`src/rtl/switch_pkg.sv`:
```
// Shared definitions for the switch register-bus arbiter: FSM encoding,
// register address map and small helper functions.
package switch_pkg;

    // Arbiter FSM state encoding
    localparam logic [1:0] ST_IDLE    = 2'd0;
    localparam logic [1:0] ST_GRANT   = 2'd1;
    localparam logic [1:0] ST_ACK     = 2'd2;
    localparam logic [1:0] ST_RELEASE = 2'd3;

    // Per-port statistics register addresses
    localparam logic [6:0] PORT_RX_ADDR = 7'h10;
    localparam logic [6:0] PORT_TX_ADDR = 7'h11;
    localparam logic [6:0] PORT_ER_ADDR = 7'h12;

    // Next round-robin pointer: one past the last winner, wrapping at n
    function automatic int rr_next(input int gnt, input int n);
        return (gnt + 1 >= n) ? 0 : gnt + 1;
    endfunction

    // 16-bit counter increment that sticks at all-ones
    function automatic logic [15:0] sat_inc16(input logic [15:0] v);
        return (v == 16'hFFFF) ? v : v + 16'd1;
    endfunction

endpackage

```
`src/rtl/port_reg_arbiter_rr_pick.sv`:
```
// Combinational round-robin picker: first requesting index at or after ptr,
// searching upward modulo N_PORT.
module rr_pick #(
    parameter int N_PORT = 4,
    parameter int PW     = $clog2(N_PORT)
) (
    input  logic [N_PORT-1:0] req,
    input  logic [PW-1:0]     ptr,
    output logic [PW-1:0]     gnt,
    output logic              valid
);

    logic [PW-1:0] cand;

    // Scan from ptr upward; the first hit wins
    always_comb begin
        gnt   = '0;
        valid = 1'b0;
        cand  = '0;
        for (int i = 0; i < N_PORT; i++) begin
            cand = PW'((int'(ptr) + i) % N_PORT);
            if (!valid && req[cand]) begin
                valid = 1'b1;
                gnt   = cand;
            end
        end
    end

endmodule

```
`src/rtl/port_reg_arbiter.sv`:
```
// Round-robin arbiter sharing one register write bus between N MAC ports.
// One transfer in flight; a watchdog aborts transfers that are never acked.
module port_reg_arbiter
    import switch_pkg::*;
#(
    parameter int N_PORT  = 4,
    parameter int AW      = 7,
    parameter int DW      = 16,
    parameter int TIMEOUT = 255
) (
    input  logic                 clk,
    input  logic                 rstn_sys,
    input  logic [N_PORT-1:0]    port_req,
    input  logic [N_PORT*AW-1:0] port_addr,
    input  logic [N_PORT*DW-1:0] port_din,
    output logic [N_PORT-1:0]    port_ack,
    output logic                 m_req,
    output logic [AW-1:0]        m_addr,
    output logic [DW-1:0]        m_din,
    input  logic                 m_ack,
    output logic                 err_pulse,
    output logic [15:0]          err_cnt
);

    localparam int PW = $clog2(N_PORT);

    logic [1:0]        state_q, state_d;
    logic [PW-1:0]     rr_ptr_q, rr_ptr_d;
    logic [PW-1:0]     gnt_q, gnt_d;
    logic              m_req_q, m_req_d;
    logic [AW-1:0]     m_addr_q, m_addr_d;
    logic [DW-1:0]     m_din_q, m_din_d;
    logic [N_PORT-1:0] port_ack_q, port_ack_d;
    logic              err_pulse_q, err_pulse_d;
    logic [15:0]       err_cnt_q, err_cnt_d;
    logic [15:0]       wdog_q, wdog_d;

    logic [PW-1:0]     pick_idx;
    logic              pick_vld;

    rr_pick #(
        .N_PORT (N_PORT),
        .PW     (PW)
    ) u_rr_pick (
        .req   (port_req),
        .ptr   (rr_ptr_q),
        .gnt   (pick_idx),
        .valid (pick_vld)
    );

    // Next-state logic: grant, wait for ack or watchdog, ack requester, dead cycle
    always_comb begin
        state_d     = state_q;
        rr_ptr_d    = rr_ptr_q;
        gnt_d       = gnt_q;
        m_req_d     = m_req_q;
        m_addr_d    = m_addr_q;
        m_din_d     = m_din_q;
        port_ack_d  = '0;
        err_pulse_d = 1'b0;
        err_cnt_d   = err_cnt_q;
        wdog_d      = wdog_q;
        case (state_q)
            ST_IDLE: begin
                if (pick_vld) begin
                    gnt_d    = pick_idx;
                    m_addr_d = port_addr[int'(pick_idx)*AW +: AW];
                    m_din_d  = port_din[int'(pick_idx)*DW +: DW];
                    m_req_d  = 1'b1;
                    wdog_d   = '0;
                    state_d  = ST_GRANT;
                end
            end
            ST_GRANT: begin
                // An ack arriving on the timeout cycle still counts as success
                if (m_ack) begin
                    m_req_d           = 1'b0;
                    port_ack_d[gnt_q] = 1'b1;
                    state_d           = ST_ACK;
                end else if (wdog_q == 16'(TIMEOUT - 1)) begin
                    m_req_d           = 1'b0;
                    port_ack_d[gnt_q] = 1'b1;
                    err_pulse_d       = 1'b1;
                    err_cnt_d         = sat_inc16(err_cnt_q);
                    wdog_d            = wdog_q + 16'd1;
                    state_d           = ST_ACK;
                end else begin
                    wdog_d = wdog_q + 16'd1;
                end
            end
            ST_ACK: begin
                rr_ptr_d = PW'(rr_next(int'(gnt_q), N_PORT));
                state_d  = ST_RELEASE;
            end
            ST_RELEASE: begin
                wdog_d  = '0;
                state_d = ST_IDLE;
            end
            default: state_d = ST_IDLE;
        endcase
    end

    // State and output registers with synchronous active-low reset
    always_ff @(posedge clk) begin
        if (!rstn_sys) begin
            state_q     <= ST_IDLE;
            rr_ptr_q    <= '0;
            gnt_q       <= '0;
            m_req_q     <= 1'b0;
            m_addr_q    <= '0;
            m_din_q     <= '0;
            port_ack_q  <= '0;
            err_pulse_q <= 1'b0;
            err_cnt_q   <= '0;
            wdog_q      <= '0;
        end else begin
            state_q     <= state_d;
            rr_ptr_q    <= rr_ptr_d;
            gnt_q       <= gnt_d;
            m_req_q     <= m_req_d;
            m_addr_q    <= m_addr_d;
            m_din_q     <= m_din_d;
            port_ack_q  <= port_ack_d;
            err_pulse_q <= err_pulse_d;
            err_cnt_q   <= err_cnt_d;
            wdog_q      <= wdog_d;
        end
    end

    assign port_ack  = port_ack_q;
    assign m_req     = m_req_q;
    assign m_addr    = m_addr_q;
    assign m_din     = m_din_q;
    assign err_pulse = err_pulse_q;
    assign err_cnt   = err_cnt_q;

endmodule

```
`config.mk`:
```
export PLATFORM = asap7
export DESIGN_NAME = port_reg_arbiter
export DESIGN_NICKNAME = d
export VERILOG_FILES = /design/src/rtl/switch_pkg.sv /design/src/rtl/port_reg_arbiter_rr_pick.sv /design/src/rtl/port_reg_arbiter.sv
export SDC_FILE = /design/constraint.sdc
export NUM_CORES = 1
export LEC_CHECK = 0
export ABC_AREA = 1
export BUFFER_PORTS_ARGS = -buffer_cell BUFx2_ASAP7_75t_R
export CAP_MARGIN = 5
export CORE_MARGIN = 1
export CORE_UTILIZATION = 24
export CORNER = BC
export CTS_CLUSTER_DIAMETER = 8
export DETAILED_ROUTE_END_ITERATION = 10
export GPL_ROUTABILITY_DRIVEN = 0
export PLACE_DENSITY_LB_ADDON = 0.15
export SYNTH_ARGS = -nofsm -noshare
export SYNTH_HDL_FRONTEND = slang
export SYNTH_SLANG_ARGS = --single-unit
```
`constraint.sdc`:
```
# times in ps, capacitances in fF
create_clock -name clk -period 440 [get_ports clk]
set_clock_uncertainty 20 [all_clocks]
set_input_delay 22 -clock clk [delete_from_list [all_inputs] [get_ports clk]]
set_output_delay 22 -clock clk [all_outputs]
set_load 2 [all_outputs]
```
# --- Word level (Yosys, flattened, before mapping) ---
# Index checks and enable logic that the tools add are counted.
word_totals:
  regBits: 67
  input_bits: 99
  output_inout_bits: 45
  word_cells: 88
op_classes:
  add_sub_neg: 6
  n_mul: 1
  order_cmp: 7
  eq_ne: 8
  n_shift: 2
  mux: 33
  bitwise: 4
  n_reduce_logical: 17
ops:
  columns: ["op", "n"]
  rows:
  - ["$shiftx A64 B7 Y16", 1]
  - ["$pmux W16 S3", 1]
  - ["$add A16 B1 Y16 const B", 2]
  - ["$mux W16", 2]
  - ["$shiftx A28 B6 Y7", 1]
  - ["$eq A16 B16 Y1 const B", 1]
  - ["$eq A16 B8 Y1 const B", 1]
  - ["$mux W2", 8]
  - ["$lt A2 B3 Y1 const B", 5]
  - ["$mux W1", 13]
  - ["$bmux W1 S2", 4]
  - ["$mux W4", 2]
  - ["$pmux W2 S4", 1]
  - ["$reduce_and A2 Y1", 3]
  - ["$reduce_and A3 Y1", 2]
  - ["$mul A2 B3 Y5 const B", 1]
  - ["$add A2 B2 Y2 const B", 2]
  - ["$eq A2 B2 Y1 const B", 2]
  - ["$logic_and A1 B1 Y1", 4]
  - ["$ne A2 B2 Y1 const B", 2]
  - ["$not A1 Y1", 4]
  - ["$reduce_and A4 Y1", 1]
  - ["$add A2 B1 Y3 const B", 1]
  - ["$ge A3 B3 Y1 const B", 1]
  - ["11 further kinds", 13]

# --- Longest topological paths before layout ---
# Gate-level depths: netlist of the first run.
depth:
  depth_word: 14
  ltp_mapped: 13
  depth_no_buf: 12

# --- Cells and area by module ---
# Synthesis of the first run repeated with hierarchy kept, for this count alone.
unflattened:
  cells_unflattened: 588
  hier_area_um2: 68.686
modules_own_cells:
  columns: ["module", "instances", "cells_each", "area_per_inst_um2"]
  rows:
  - ["port_reg_arbiter", 1, 543, 63.685]
  - ["rr_pick", 1, 45, 5.001]

# --- Least setup slack after synthesis of the first run ---
# Ideal clock, no wire load.
synth_path:
  kind: "flip-flop to flip-flop"
  startpoint: "register rr_ptr_q[0]"
  endpoint: "register m_din_q[5], in the netlist m_din[5]"
  setup_ps: 15.3
  arrival_time_ps: 221.7
  t_required_ps: 404.7
  path_slack_ps: 183.0
  stages_incl_launch_ff: 13
  path_buffers: 3
  synth_period_minus_slack_ps: 257.0
  path_cell_list: "DFFHQNx1 > BUFx6f > XOR2x2 > OAI21x1 > NAND2x2 > NOR2x1 > NAND3x1 > NAND2x1 > BUFx6f > BUFx12f > NOR2x1 > AOI21x1 > AOI21x1"
synth_between:
  elab_chain_len: 13
  elab_cells_between_ends: 27
synth_rtl:
  columns: ["item", "line", "source"]
  rows:
  - ["from (decl)", "port_reg_arbiter.sv:28", "logic [PW-1:0] rr_ptr_q, rr_ptr_d;"]
  - ["from (signal assigned)", "port_reg_arbiter.sv:118", "rr_ptr_q <= rr_ptr_d;"]
  - ["branches (longest 13 deep; another with $add A2 B1 Y2)", null, null]
  - ["to (signal assigned)", "port_reg_arbiter.sv:122", "m_din_q <= m_din_d;"]
  - ["to (decl)", "port_reg_arbiter.sv:32", "logic [DW-1:0] m_din_q, m_din_d;"]
# Several ways; the timed one is not identified. The select of a mux whose other input is x is not followed.
# A chain may end at the register's enable or synchronous reset.

# --- Worst setup path in the final report of the first run ---
layout_path:
  startpoint: "register rr_ptr_q[0]"
  endpoint: "register m_din_q[13], in the netlist m_din[13]"
# Same word-level chain as after synthesis.

==> results of run 1 <==
[layer usage]
metal	vias up	wire, um
M3	241	857
M7	-	0
M2	3252	744
M1	2668	-
M5	0	98
M6	0	0
M4	78	150
[worst max-delay path: stages (launching register included)]
cell and delay [ps]:
DFFHQNx1 74, INVx2 30, NOR2x1 18, NOR2x1 19, NAND2x1 13, NAND2x2 15
AOI21x1 12, NAND2x2 36, BUFx3 39, AND3x1 26, OAI21x1 7, BUFx2 17
AOI21x1 7, BUFx2 13, BUFx2 12
[cell type report]
type / count / share of cell area, %
well taps: 128 / 3.75
multi-input cells: 431 / 45.3
flip-flops and latches: 67 / 19.7
clock inverters: 4 / 0.821
repair buffers: 310 / 23.1
inverters: 124 / 5.54
clock buffers: 12 / 1.83
[registers in the layout, summed over array words and instances (netlist names)]
register / count
m_req: 1
state_q: 2
err_cnt: 16
port_ack: 4
gnt_q: 2
wdog_q: 16
m_din: 16
err_pulse: 1
rr_ptr_q: 2
m_addr: 7
[power by group through the flow]
stage | Combinational (mW) | Sequential (mW) | Clock (mW)
finish | 0.448 | 0.279 | 0.219
global route | 0.473 | 0.281 | 0.230
CTS | 0.451 | 0.279 | 0.223
detailed placement | 0.368 | 0.288 | 0
global placement | 0.368 | 0.288 | 0
floorplan | 0.321 | 0.285 | 0
[logic make-up after synthesis]
family,share of synthesized area (%)
AND/OR/NAND/NOR,27.9
AO/OA/AOI/OAI,30.0
buffers and inverters,12.3
flip-flops,26.6
XOR/XNOR,3.27
[synthesized netlist by cell type (all sizes together)]
| cell | n | area, um^2 |
|---|---|---|
| AND3 | 44 | 3.85 |
| DFFHQN | 67 | 19.5 |
| INV | 124 | 5.51 |
| AO22 | 1 | 0.131 |
| XNOR2 | 1 | 0.160 |
| AND5 | 1 | 0.117 |
| AND2 | 11 | 1.02 |
| OR3 | 1 | 0.0875 |
| XOR2 | 14 | 2.25 |
| NAND3 | 5 | 0.802 |
| AOI21 | 117 | 13.6 |
| OAI21 | 36 | 4.20 |
| BUF | 36 | 3.51 |
| NOR3 | 2 | 0.321 |
| OR4 | 3 | 0.306 |
| OR2 | 2 | 0.175 |
| AOI211 | 1 | 0.175 |
| AO32 | 2 | 0.233 |
| AO21 | 27 | 2.36 |
| NAND2 | 84 | 7.64 |
| OA21 | 8 | 0.816 |
| NOR2 | 60 | 5.48 |
| AND4 | 7 | 0.714 |
| OAI22 | 1 | 0.146 |
| OA211 | 3 | 0.350 |
[stage by stage]
stage / hold slack (ps) / worst slack [ps] / util [%]
detailed placement: 19.4 / 98.7 / 28.3
floorplan: 11.8 / 183 / -
global placement: 19.2 / 102 / 28.3
finish: 2.75 / 62.7 / 33.0
global route: 1.96 / 47.0 / 33.0
CTS: 0.131 / 63.2 / 33.0
[repair_timing]
action,4_1_cts,5_1_grt
setup buffers,0,0
resized for setup,0,0
hold buffers,159,0
hold endpoints to repair,40,0
[how the worst max path moves through the flow]
stage	to	slack [ps]	from	cells past startpoint
2_1_floorplan	m_din[5]$_SDFFE_PN0P_	183	rr_ptr_q[0]$_SDFFE_PN0P_	12
3_3_place_gp	m_din[13]$_SDFFE_PN0P_	102	rr_ptr_q[0]$_SDFFE_PN0P_	11
3_5_place_dp	m_din[13]$_SDFFE_PN0P_	99	rr_ptr_q[0]$_SDFFE_PN0P_	11
4_1_cts	m_din[13]$_SDFFE_PN0P_	63	rr_ptr_q[0]$_SDFFE_PN0P_	14
5_1_grt	m_din[13]$_SDFFE_PN0P_	47	rr_ptr_q[0]$_SDFFE_PN0P_	14
6_report	m_din[13]$_SDFFE_PN0P_	63	rr_ptr_q[0]$_SDFFE_PN0P_	14
==> summary.txt, run 1 <==
Floorplan
  – Die area: approximately 380 um^2
  – Core Rows: 64
  – Initial Util: 24.4%
  – Die W: between 15 and 20 um
  – IO Count: 144
  – Core Area: 301 um^2
  – Die Y: around 20 um

Finish
  – Nets: between 1,000 and 1,500
  – Reg area: ~20 um^2
  – N_diodes: 0
  – Most common cell after layout, fill and taps aside: BUFx2
  – Final non-filler cell total: 1,076
  – Most frequent cells in the layout: BUFx2 (302), INVx1 (119), AOI21x1 (117)
  – Area grow syn2layout: 35.2%
  – Final Cell Area: around 100 um^2
  – # fillers: around 1,600
  – Multi-input gate area: 45.0 um^2
  – Layout cell share with drive strength beyond 1: 40.1%

Power and ir drop
  – Final Power: 946 uW
  – Combinational share of power: 47.4%
  – VDD IR max: around 2.3 mV
  – Pwr/cell area: 9510 nW/um^2
  – Seq pwr share: between 20 and 30%
  – Cell-internal power: approximately 580 uW
  – Static leakage: 57.4 nW
  – Clock power frac: 23.1%
  – NetSw: 362 uW
  – Sw frac: a little under two fifths

Worst setup path
  – Reg2reg start: rr_ptr_q[0]$_SDFFE_PN0P_
  – Critical path class: reg2reg
  – R2R cell count: 14
  – Internal reg-to-reg setup slack: approximately 63 ps
  – Crit path required time: about 460 ps
  – Crit end category: flip-flop
  – CP Max Fanout: 20
  – FF-to-FF End: m_din[13]$_SDFFE_PN0P_
  – Critical Path AT: approximately 400 ps
  – CP startpoint kind: flip-flop

CTS
  – CTS tree: done
  – CTS Buf Count: 9
  – Clk buf depth: 2
  – Worst-Skew Late Latency: roughly 50 ps
  – Root buf cell: BUFx4
  – CTS clk-pin slew, worst paths: about 19 ps
  – Max H-tree Level: 3
  – Clock sink count: 67

Routing
  – Antenna viol nets, final: 0
  – # DRC: 0
  – Via density: between 5 and 6
  – Via count: between 6,000 and 7,000
  – DRT Wirelength: between 1.5 and 2 mm
  – TritonRoute pass-1 iters: 4
  – Routed len/inst: 1.72 um
  – 1st-iter DRT viols: between 90 and 100

Global routing
  – Total global-route track usage: 6.07%
  – Total gr overflow: 0
  – Grt M3 use: between 10% and 20%
  – M4 Usage GRT: between 2 and 3%
  – Gr busiest metal: M2
  – Vias in the first global route: 6,231
  – Largest net degree at the start of global routing: between 50 and 60
  – First-pass GRT wire length: between 2 and 3 mm
  – GR Util M2: 12.8%

STA
  – Setup_tns: 0 ps
  – Crit share post-route: a little under nine tenths
  – Unrepaired setup endpoints after global routing: false
  – Max-slew headroom: 63.8%
  – Fmax: around 2700 MHz
  – Final hold violation count: 0
  – Fin crit period: around 380 ps
  – Final Setup Violations: 0
  – Slew Viols, Final: 0
  – Slew @ Worst Pin: between 100 and 150 ps

Synthesis
  – Seq cells post-synth: between 60 and 70
  – Yosys Warn Count: 1
  – Seq/Total Area, Yosys: a little over a quarter
  – Yosys cell types: 35
  – Cells after Synth: between 600 and 700
  – Mapped Avg Cell Area: between 0.1 and 0.15 um^2
  – Total nets after synthesis: 757
  – Post-Syn Area: roughly 74 um^2

Hold path
  – Hold EP: m_addr[2]$_SDFFE_PN0P_
  – Hold WC Path Type: in2reg
  – Hold Path Cell Cnt: 6
  – Hold Path Origin: port_addr[23]

Place
  – DP HPWL: roughly 1.4 mm
  – Cell Count Post-Placement: roughly 900
  – Placed Instance Area: roughly 85 um^2
  – Buffers added on ports: between 100 and 150

Job
  – Max Cap Viol: 0

Run status
  – Status: finished clean
(Power assumes the default switching activity.)
==> run 2: changes to the inputs <==
--- a/config.mk
+++ b/config.mk
@@ -9,7 +9,7 @@
 export BUFFER_PORTS_ARGS = -buffer_cell BUFx2_ASAP7_75t_R
 export CAP_MARGIN = 5
 export CORE_MARGIN = 1
-export CORE_UTILIZATION = 24
+export CORE_UTILIZATION = 35
 export CORNER = BC
 export CTS_CLUSTER_DIAMETER = 8
 export DETAILED_ROUTE_END_ITERATION = 10
==> run 2 against run 1 <==
  * Combinational power shrank 0.9%
  * Fmax grew 2.6%
  * Core utilization grew 14 points
  * Die area shrank 28%
  * Global-route usage grew 2.0 points
  * Critical path depth grew 1
  * Setup slack gained 9.5 ps
  * Count of clock-buffer cells in the layout shrank 2
  * Sequential power is essentially flat
  * Cell count shrank 3.1%
  * Wire length shrank 4.2%
  * First-iteration DRC count grew 54%
  * Highest routed layer unchanged
==> summary.txt, run 2 (same netlist as run 1, synthesis figures left out) <==
Floorplan
  – Die area: 272 um^2 (-28%)
  – Die W: 16.5 um (-15%)
  – Die Y: 16.5 um (-15%)
  – Initial Util: 35.6% (+11 points)
  – Core Area: 206 um^2 (-32%)
  – IO Count: 144 (unchanged)
  – Core Rows: 53 (-17%)

CTS
  – CTS clk-pin slew, worst paths: 19 ps (about the same)
  – CTS tree: done
  – Max H-tree Level: 3 (unchanged)
  – Root buf cell: BUFx4
  – Worst-Skew Late Latency: 49 ps (about the same)
  – Clock sink count: 67 (unchanged)
  – Cts hold-fix bufs: 147 (-7.5%)
  – Setup bufs post-CTS: 0 (unchanged)
  – Clk buf depth: 2 (unchanged)
  – Cts repair resizes: 0 (unchanged)
  – CTS Buf Count: 9 (unchanged)

Routing
  – # DRC: 0 (unchanged)
  – M3 routed WL: 880 um (+2.7%)
  – 1st-iter DRT viols: 146 (+54%)
  – TritonRoute pass-1 iters: 4 (unchanged)
  – Routed len/inst: 1.70 um (-1.1%)
  – M4 WL: 127 um (-15%)
  – WL M2: 653 um (-12%)
  – Via density: 6.05 (+4.3%)
  – Via count: 6,308 (+1.1%)
  – Antenna viol nets, final: 0 (unchanged)
  – DRT Wirelength: 1.77 mm (-4.2%)

STA
  – Final hold violation count: 0 (unchanged)
  – Fmax: 2720 MHz (+2.6%)
  – Slew @ Worst Pin: 116 ps (+0.403 ps)
  – Fin crit period: 368 ps (-9.50 ps)
  – Slew Viols, Final: 0 (unchanged)
  – Setup_tns: 0 ps (unchanged)
  – Max-slew headroom: 63.6% (-0.13 points)
  – Final Setup Violations: 0 (unchanged)
  – Crit share post-route: 83.6% (-2.2 points)
  – Unrepaired setup endpoints after global routing: false

Power and ir drop
  – Static leakage: 56.8 nW (-1.1%)
  – Combinational share of power: 48.2% (+0.8 points)
  – NetSw: 369 uW (+1.7%)
  – Clock power frac: 21.5% (-1.6 points)
  – Sw frac: 40.0% (+1.7 points)
  – Seq pwr share: 30.3% (+0.8 points)
  – Cell-internal power: 553 uW (-5.2%)
  – VDD IR max: 2.90 mV (+29%)
  – Final Power: 922 uW (-2.5%)
  – Pwr/cell area: 9420 nW/um^2 (-0.95%)

Worst setup path
  – Worst setup path end: m_addr[1]$_SDFFE_PN0P_
  – R2R cell count: 15 (+1)
  – Worst path depth: 15 (+1)
  – Critical path class: reg2reg
  – CP startpoint kind: flip-flop
  – Crit path from: rr_ptr_q[0]$_SDFFE_PN0P_
  – Critical Path AT: 389 ps (-10 ps)
  – Slowest Stage Delay on Critical Path: 74 ps (about the same)
  – Crit end category: flip-flop
  – CP most frequent cell: NOR2x1
  – CP Max Fanout: 22 (+10%)
  – Internal reg-to-reg setup slack: 72 ps (+9 ps)
  – Crit path required time: 461 ps (about the same)
  – Slowest CP cell: DFFHQNx1
  – Reg2reg start: rr_ptr_q[0]$_SDFFE_PN0P_
  – FF-to-FF End: m_addr[1]$_SDFFE_PN0P_
  – Crit-path cells: INVx2 -> NOR2x1 -> NOR2x1 -> NAND2x1 -> NAND2x2 -> NOR2x1 -> NAND3x1 -> NAND2x2 -> BUFx6f -> NOR2x1 -> AOI21x1 -> BUFx2 -> AOI21x1 -> BUFx2 -> BUFx2
  – WP buf/inv: 5 (unchanged)
  – Crit-path leading delay family: simple AND/OR/NAND/NOR gates

Finish
  – N_diodes: 0 (unchanged)
  – Layout cell share with drive strength beyond 1: 39.4% (-0.70 points)
  – Most frequent cells in the layout: BUFx2 (290), INVx1 (119), AOI21x1 (117)
  – Nets: 1,031 (-1.1%)
  – Most common cell after layout, fill and taps aside: BUFx2
  – Area grow syn2layout: 33.0%

Global routing
  – Vias in the first global route: 6,556 (+5.2%)
  – Largest net degree at the start of global routing: 51 (-5.6%)
  – First-pass GRT wire length: 2.86 mm (-4.3%)
  – Total gr overflow: 0 (unchanged)
  – Total global-route track usage: 8.11% (+2.0 points)

Job
  – Max Cap Viol: 0 (unchanged)

Hold path
  – Hold WC Path Type: in2reg
  – Hold Path Origin: port_din[49]
  – Hold Path Cell Cnt: 6 (unchanged)

Place
  – DP HPWL: 1.30 mm (-4.3%)
  – Buffers added on ports: 143 (unchanged)

Run status
  – Status: finished clean
run 2: cell count changes in the layout (fill, tap and decap cells not counted):
cell	previous run	this run
BUFx2	302	290
BUFx12	2	0
BUFx3	4	6
BUFx6f	4	2
BUFx12f	0	1
CKINVDCx5p33	2	1
CKINVDCx6p67	0	1
INVx5	1	2
INVx6	0	1
run 2: worst min-delay path, stage by stage:
cell     delay (ps)
BUFx2            11
AND3x1           12
OAI21x1           8
BUFx2            13
AOI21x1           6
BUFx2            12
run 2: final cells by class:
type | instances | area [um^2]
clock inverter | 6 | 1.06
clock buffer | 10 | 1.36
timing repair buffer | 299 | 22.2
multi-input combinational | 431 | 45.0
inverter | 124 | 5.51
sequential | 67 | 19.5
tap | 106 | 3.09
fill | 1181 | 109
run 2: power by group through the flow:
stage	clock, mW	combinational [mW]	sequential, mW
after floorplan	0	0.321	0.285
after global placement	0	0.364	0.288
after detailed placement	0	0.367	0.288
after CTS	0.202	0.444	0.279
after global routing	0.209	0.466	0.281
final	0.199	0.444	0.279
run 2: worst min path at each step:
stage	slack, ps	endpoint
after floorplan	12	err_pulse$_SDFF_PP0_
after global placement	19	wdog_q[7]$_SDFFE_PN0P_
after detailed placement	20	wdog_q[7]$_SDFFE_PN0P_
after CTS	0.1	m_din[1]$_SDFFE_PN0P_
after global routing	0.4	m_din[0]$_SDFFE_PN0P_
final	3	m_din[1]$_SDFFE_PN0P_
run 2: per-stage QoR:
step	std cells	utilization (%)	setup WS (ps)	hold slack (ps)	instance area, um^2
2_1_floorplan	658	-	183	11.8	73.5
3_3_place_gp	879	40.9	115	19.0	84.4
3_5_place_dp	879	40.9	109	19.7	84.4
4_1_cts	1042	47.3	75.0	0.113	97.6
5_1_grt	1043	47.4	60.0	0.413	97.8
6_report	1043	47.4	72.2	2.56	97.8
run 2: per-layer routing:
layer | global-route usage (%) | part of all wire, %
M6 | 0 | 0
M3 | 17.2 | 50
M5 | 3.08 | 6.3
M7 | 0 | 0
M2 | 16.8 | 37
M4 | 2.30 | 7.2
==> run 3: changes to the inputs <==
--- a/config.mk
+++ b/config.mk
@@ -5,7 +5,7 @@
 export SDC_FILE = /design/constraint.sdc
 export NUM_CORES = 1
 export LEC_CHECK = 0
-export ABC_AREA = 1
+export ABC_AREA = 0
 export BUFFER_PORTS_ARGS = -buffer_cell BUFx2_ASAP7_75t_R
 export CAP_MARGIN = 5
 export CORE_MARGIN = 1
==> constraint.sdc (replaced) <==
# times in ps, capacitances in fF
create_clock -name clk -period 313 [get_ports clk]
set_clock_uncertainty 20 [all_clocks]
set_input_delay 15.65 -clock clk [delete_from_list [all_inputs] [get_ports clk]]
set_output_delay 15.65 -clock clk [all_outputs]
set_load 2 [all_outputs]
==> run 3 against run 2 <==
  * Global-route usage is essentially flat
  * Critical path type unchanged
  * Combinational power shrank 43%
  * Highest routed layer unchanged
  * Sequential share of layout area grew 5.7 points
  * Power shrank 7.6%
  * Sequential power grew 29%
  * Setup slack lost 30 ps
  * Critical endpoint is now m_din[7]$_SDFFE_PN0P_
  * First-iteration DRC count shrank 38%
==> summary.txt, run 3 <==
Finish
  – Nets: 799 (-23%)
  – Layout cell share with drive strength beyond 1: 53.2% (+14 points)
  – Area grow syn2layout: 40.9%
  – N_diodes: 0 (unchanged)
  – Most frequent cells in the layout: BUFx2 (266), DFFHQNx1 (67), AND2x2 (60)
  – Most common cell after layout, fill and taps aside: BUFx2
  – Final non-filler cell total: 793 (-24%)

Job
  – Max Cap Viol: 0 (unchanged)

Synthesis
  – Yosys Warn Count: 1 (unchanged)
  – Post-Syn Area: 54.1 um^2 (-26%)
  – Count leader, synth: DFFHQNx1
  – Yosys cell types: 34 (-2.9%)
  – Seq cells post-synth: 67 (unchanged)
  – Ys flop type: DFFHQNx1
  – Mapped Avg Cell Area: 0.122 um^2 (+8.7%)
  – Async set or reset register ratio after synthesis: 0% (unchanged)
  – Seq/Total Area, Yosys: 36.1% (+9.6 points)
  – Top cells by area, synth: DFFHQNx1 (36%), AND2x2 (9.7%), AO21x1 (8.9%)
  – Cells after Synth: 445 (-32%)
  – Total nets after synthesis: 544 (-28%)
  – Post-synth top area cell: DFFHQNx1
  – Commonest cells post-synth: DFFHQNx1 (67), AND2x2 (60), INVx1 (56), AO21x1 (55), AND3x1 (43)
  – Synth top area share: 36.1% (+9.6 points)

Place
  – Pre-CTS setup slack: 55.1 ps (-53.5 ps)
  – Cell Count Post-Placement: 657 (-25%)
  – Buffers added on ports: 143 (unchanged)
  – DP HPWL: 959 um (-26%)

STA
  – Fmax: 3690 MHz (+36%)
  – Setup_tns: 0 ps (unchanged)
  – Worst setup slack after layout: 41.7 ps (-30.5 ps)
  – Unrepaired setup endpoints after global routing: false
  – Crit share post-route: 86.7% (+3.1 points)
  – Final Setup Violations: 0 (unchanged)
  – Fin crit period: 271 ps (-96.5 ps)
  – Slew Viols, Final: 0 (unchanged)
  – Max-slew headroom: 62.6% (-1.0 points)
  – Final hold violation count: 0 (unchanged)
  – Slew @ Worst Pin: 120 ps (+3.19 ps)
  – Hold slack final: 2.62 ps (+0.0569 ps)

Global routing
  – First-pass GRT wire length: 2.21 mm (-23%)
  – Total global-route track usage: 8.12% (about the same)
  – Largest net degree at the start of global routing: 36 (-29%)
  – Vias in the first global route: 4,903 (-25%)
  – Total gr overflow: 0 (unchanged)

Hold path
  – Hold WC Path Type: in2reg
  – Hold Path Origin: port_din[7]

Routing
  – DRT Wirelength: 1.36 mm (-23%)
  – TritonRoute pass-1 iters: 3 (-1)
  – Antenna viol nets, final: 0 (unchanged)
  – Via density: 6.23 (+3.0%)
  – Via count: 4,941 (-22%)
  – # DRC: 0 (unchanged)
  – 1st-iter DRT viols: 90 (-38%)
  – Routed len/inst: 1.72 um (+0.96%)

Worst setup path
  – CP Max Fanout: 28 (+27%)
  – Reg2reg start: rr_ptr_q[1]$_SDFFE_PN0P_
  – Crit path from: rr_ptr_q[1]$_SDFFE_PN0P_
  – Critical Path AT: 291 ps (-98 ps)
  – Crit path required time: 333 ps (-129 ps)
  – Crit end category: flip-flop
  – Critical path class: reg2reg
  – CP startpoint kind: flip-flop

CTS
  – Cts repair resizes: 0 (unchanged)
  – CTS Buf Count: 9 (unchanged)
  – Max H-tree Level: 3 (unchanged)
  – Cts hold-fix bufs: 120 (-18%)
  – CTS clk-pin slew, worst paths: 16 ps (-3 ps)
  – CTS tree: done
  – Clock sink count: 67 (unchanged)
  – Setup bufs post-CTS: 0 (unchanged)
  – Clk buf depth: 2 (unchanged)
  – Worst-Skew Late Latency: 46 ps (-3 ps)
  – Root buf cell: BUFx4

Floorplan
  – Core Area: 150 um^2 (-27%)
  – IO Count: 144 (unchanged)
  – Initial Util: 36.0% (+0.35 points)
  – Core Rows: 45 (-15%)
  – Die Y: 14.4 um (-13%)
  – Die area: 208 um^2 (-23%)
  – Die W: 14.4 um (-13%)

Power and ir drop
  – Cell-internal power: 621 uW (+12%)
  – VDD IR max: 3.02 mV (+3.9%)
  – Static leakage: 46.6 nW (-18%)
  – NetSw: 231 uW (-37%)
  – Combinational share of power: 29.6% (-19 points)
  – Pwr/cell area: 11,200 nW/um^2 (+19%)
  – Seq pwr share: 42.5% (+12 points)
  – Clock power frac: 27.9% (+6.4 points)
  – Sw frac: 27.1% (-13 points)
  – Final Power: 851 uW (-7.6%)

Run status
  – Status: finished clean
[run 3: worst max-delay path: stages (launching register included)]
cell	delay (ps)
DFFHQNx1	48
INVx1	22
AND3x1	26
AO211x2	39
BUFx6f	27
AND2x2	20
AO21x1	11
BUFx2	13
AO221x1	17
BUFx2	13
[run 3: per-layer routing]
layer | wire (um) | GRT usage [%] | up-vias
M2 | 501 | 15.9 | 2532
M7 | 0 | 0 | -
M1 | - | - | 2050
M5 | 58 | 3.20 | 0
M4 | 184 | 5.60 | 71
M3 | 616 | 15.3 | 288
M6 | 0 | 0 | 0
[run 3: kinds of logic after synthesis]
| family | share of synthesized area (%) |
|---|---|
| simple gates | 29.6 |
| compound gates | 22.8 |
| buf+inv | 8.39 |
| flops | 36.1 |
| xor+xnor | 3.05 |
[run 3: final cells by class]
class / count / area (um^2)
Clock buffer: 13 / 1.57
Timing Repair Buffer: 270 / 19.9
Inverter: 57 / 2.51
Sequential cell: 67 / 19.5
Tap cell: 90 / 2.62
Clock inverter: 1 / 0.0729
Fill cell: 817 / 74.1
Multi-Input combinational cell: 295 / 30.0
[run 3: power groups by stage]
stage | Clock (mW) | Sequential (mW) | Combinational (mW)
2_1_floorplan | 0 | 0.371 | 0.146
4_1_cts | 0.242 | 0.362 | 0.251
3_5_place_dp | 0 | 0.373 | 0.201
6_report | 0.238 | 0.361 | 0.252
5_1_grt | 0.252 | 0.362 | 0.264
3_3_place_gp | 0 | 0.373 | 0.201
[run 3: metrics by stage]
step                utilization [%]  instance area [um^2]
floorplan                         -                  54.1
global placement               43.7                  65.7
detailed placement             43.7                  65.7
CTS                            50.6                  76.0
global route                   50.7                  76.2
finish                         50.7                  76.2
[run 3: final timing paths]
path / end / slack, ps / depth (start not counted)
setup / recovery: m_din[7]$_SDFFE_PN0P_ / 42 / 9
hold / removal: m_din[7]$_SDFFE_PN0P_ / 3 / 5
setup reg to reg: m_din[7]$_SDFFE_PN0P_ / 42 / 9
hold reg to reg: err_cnt[15]$_SDFFE_PN0P_ / 20 / 1
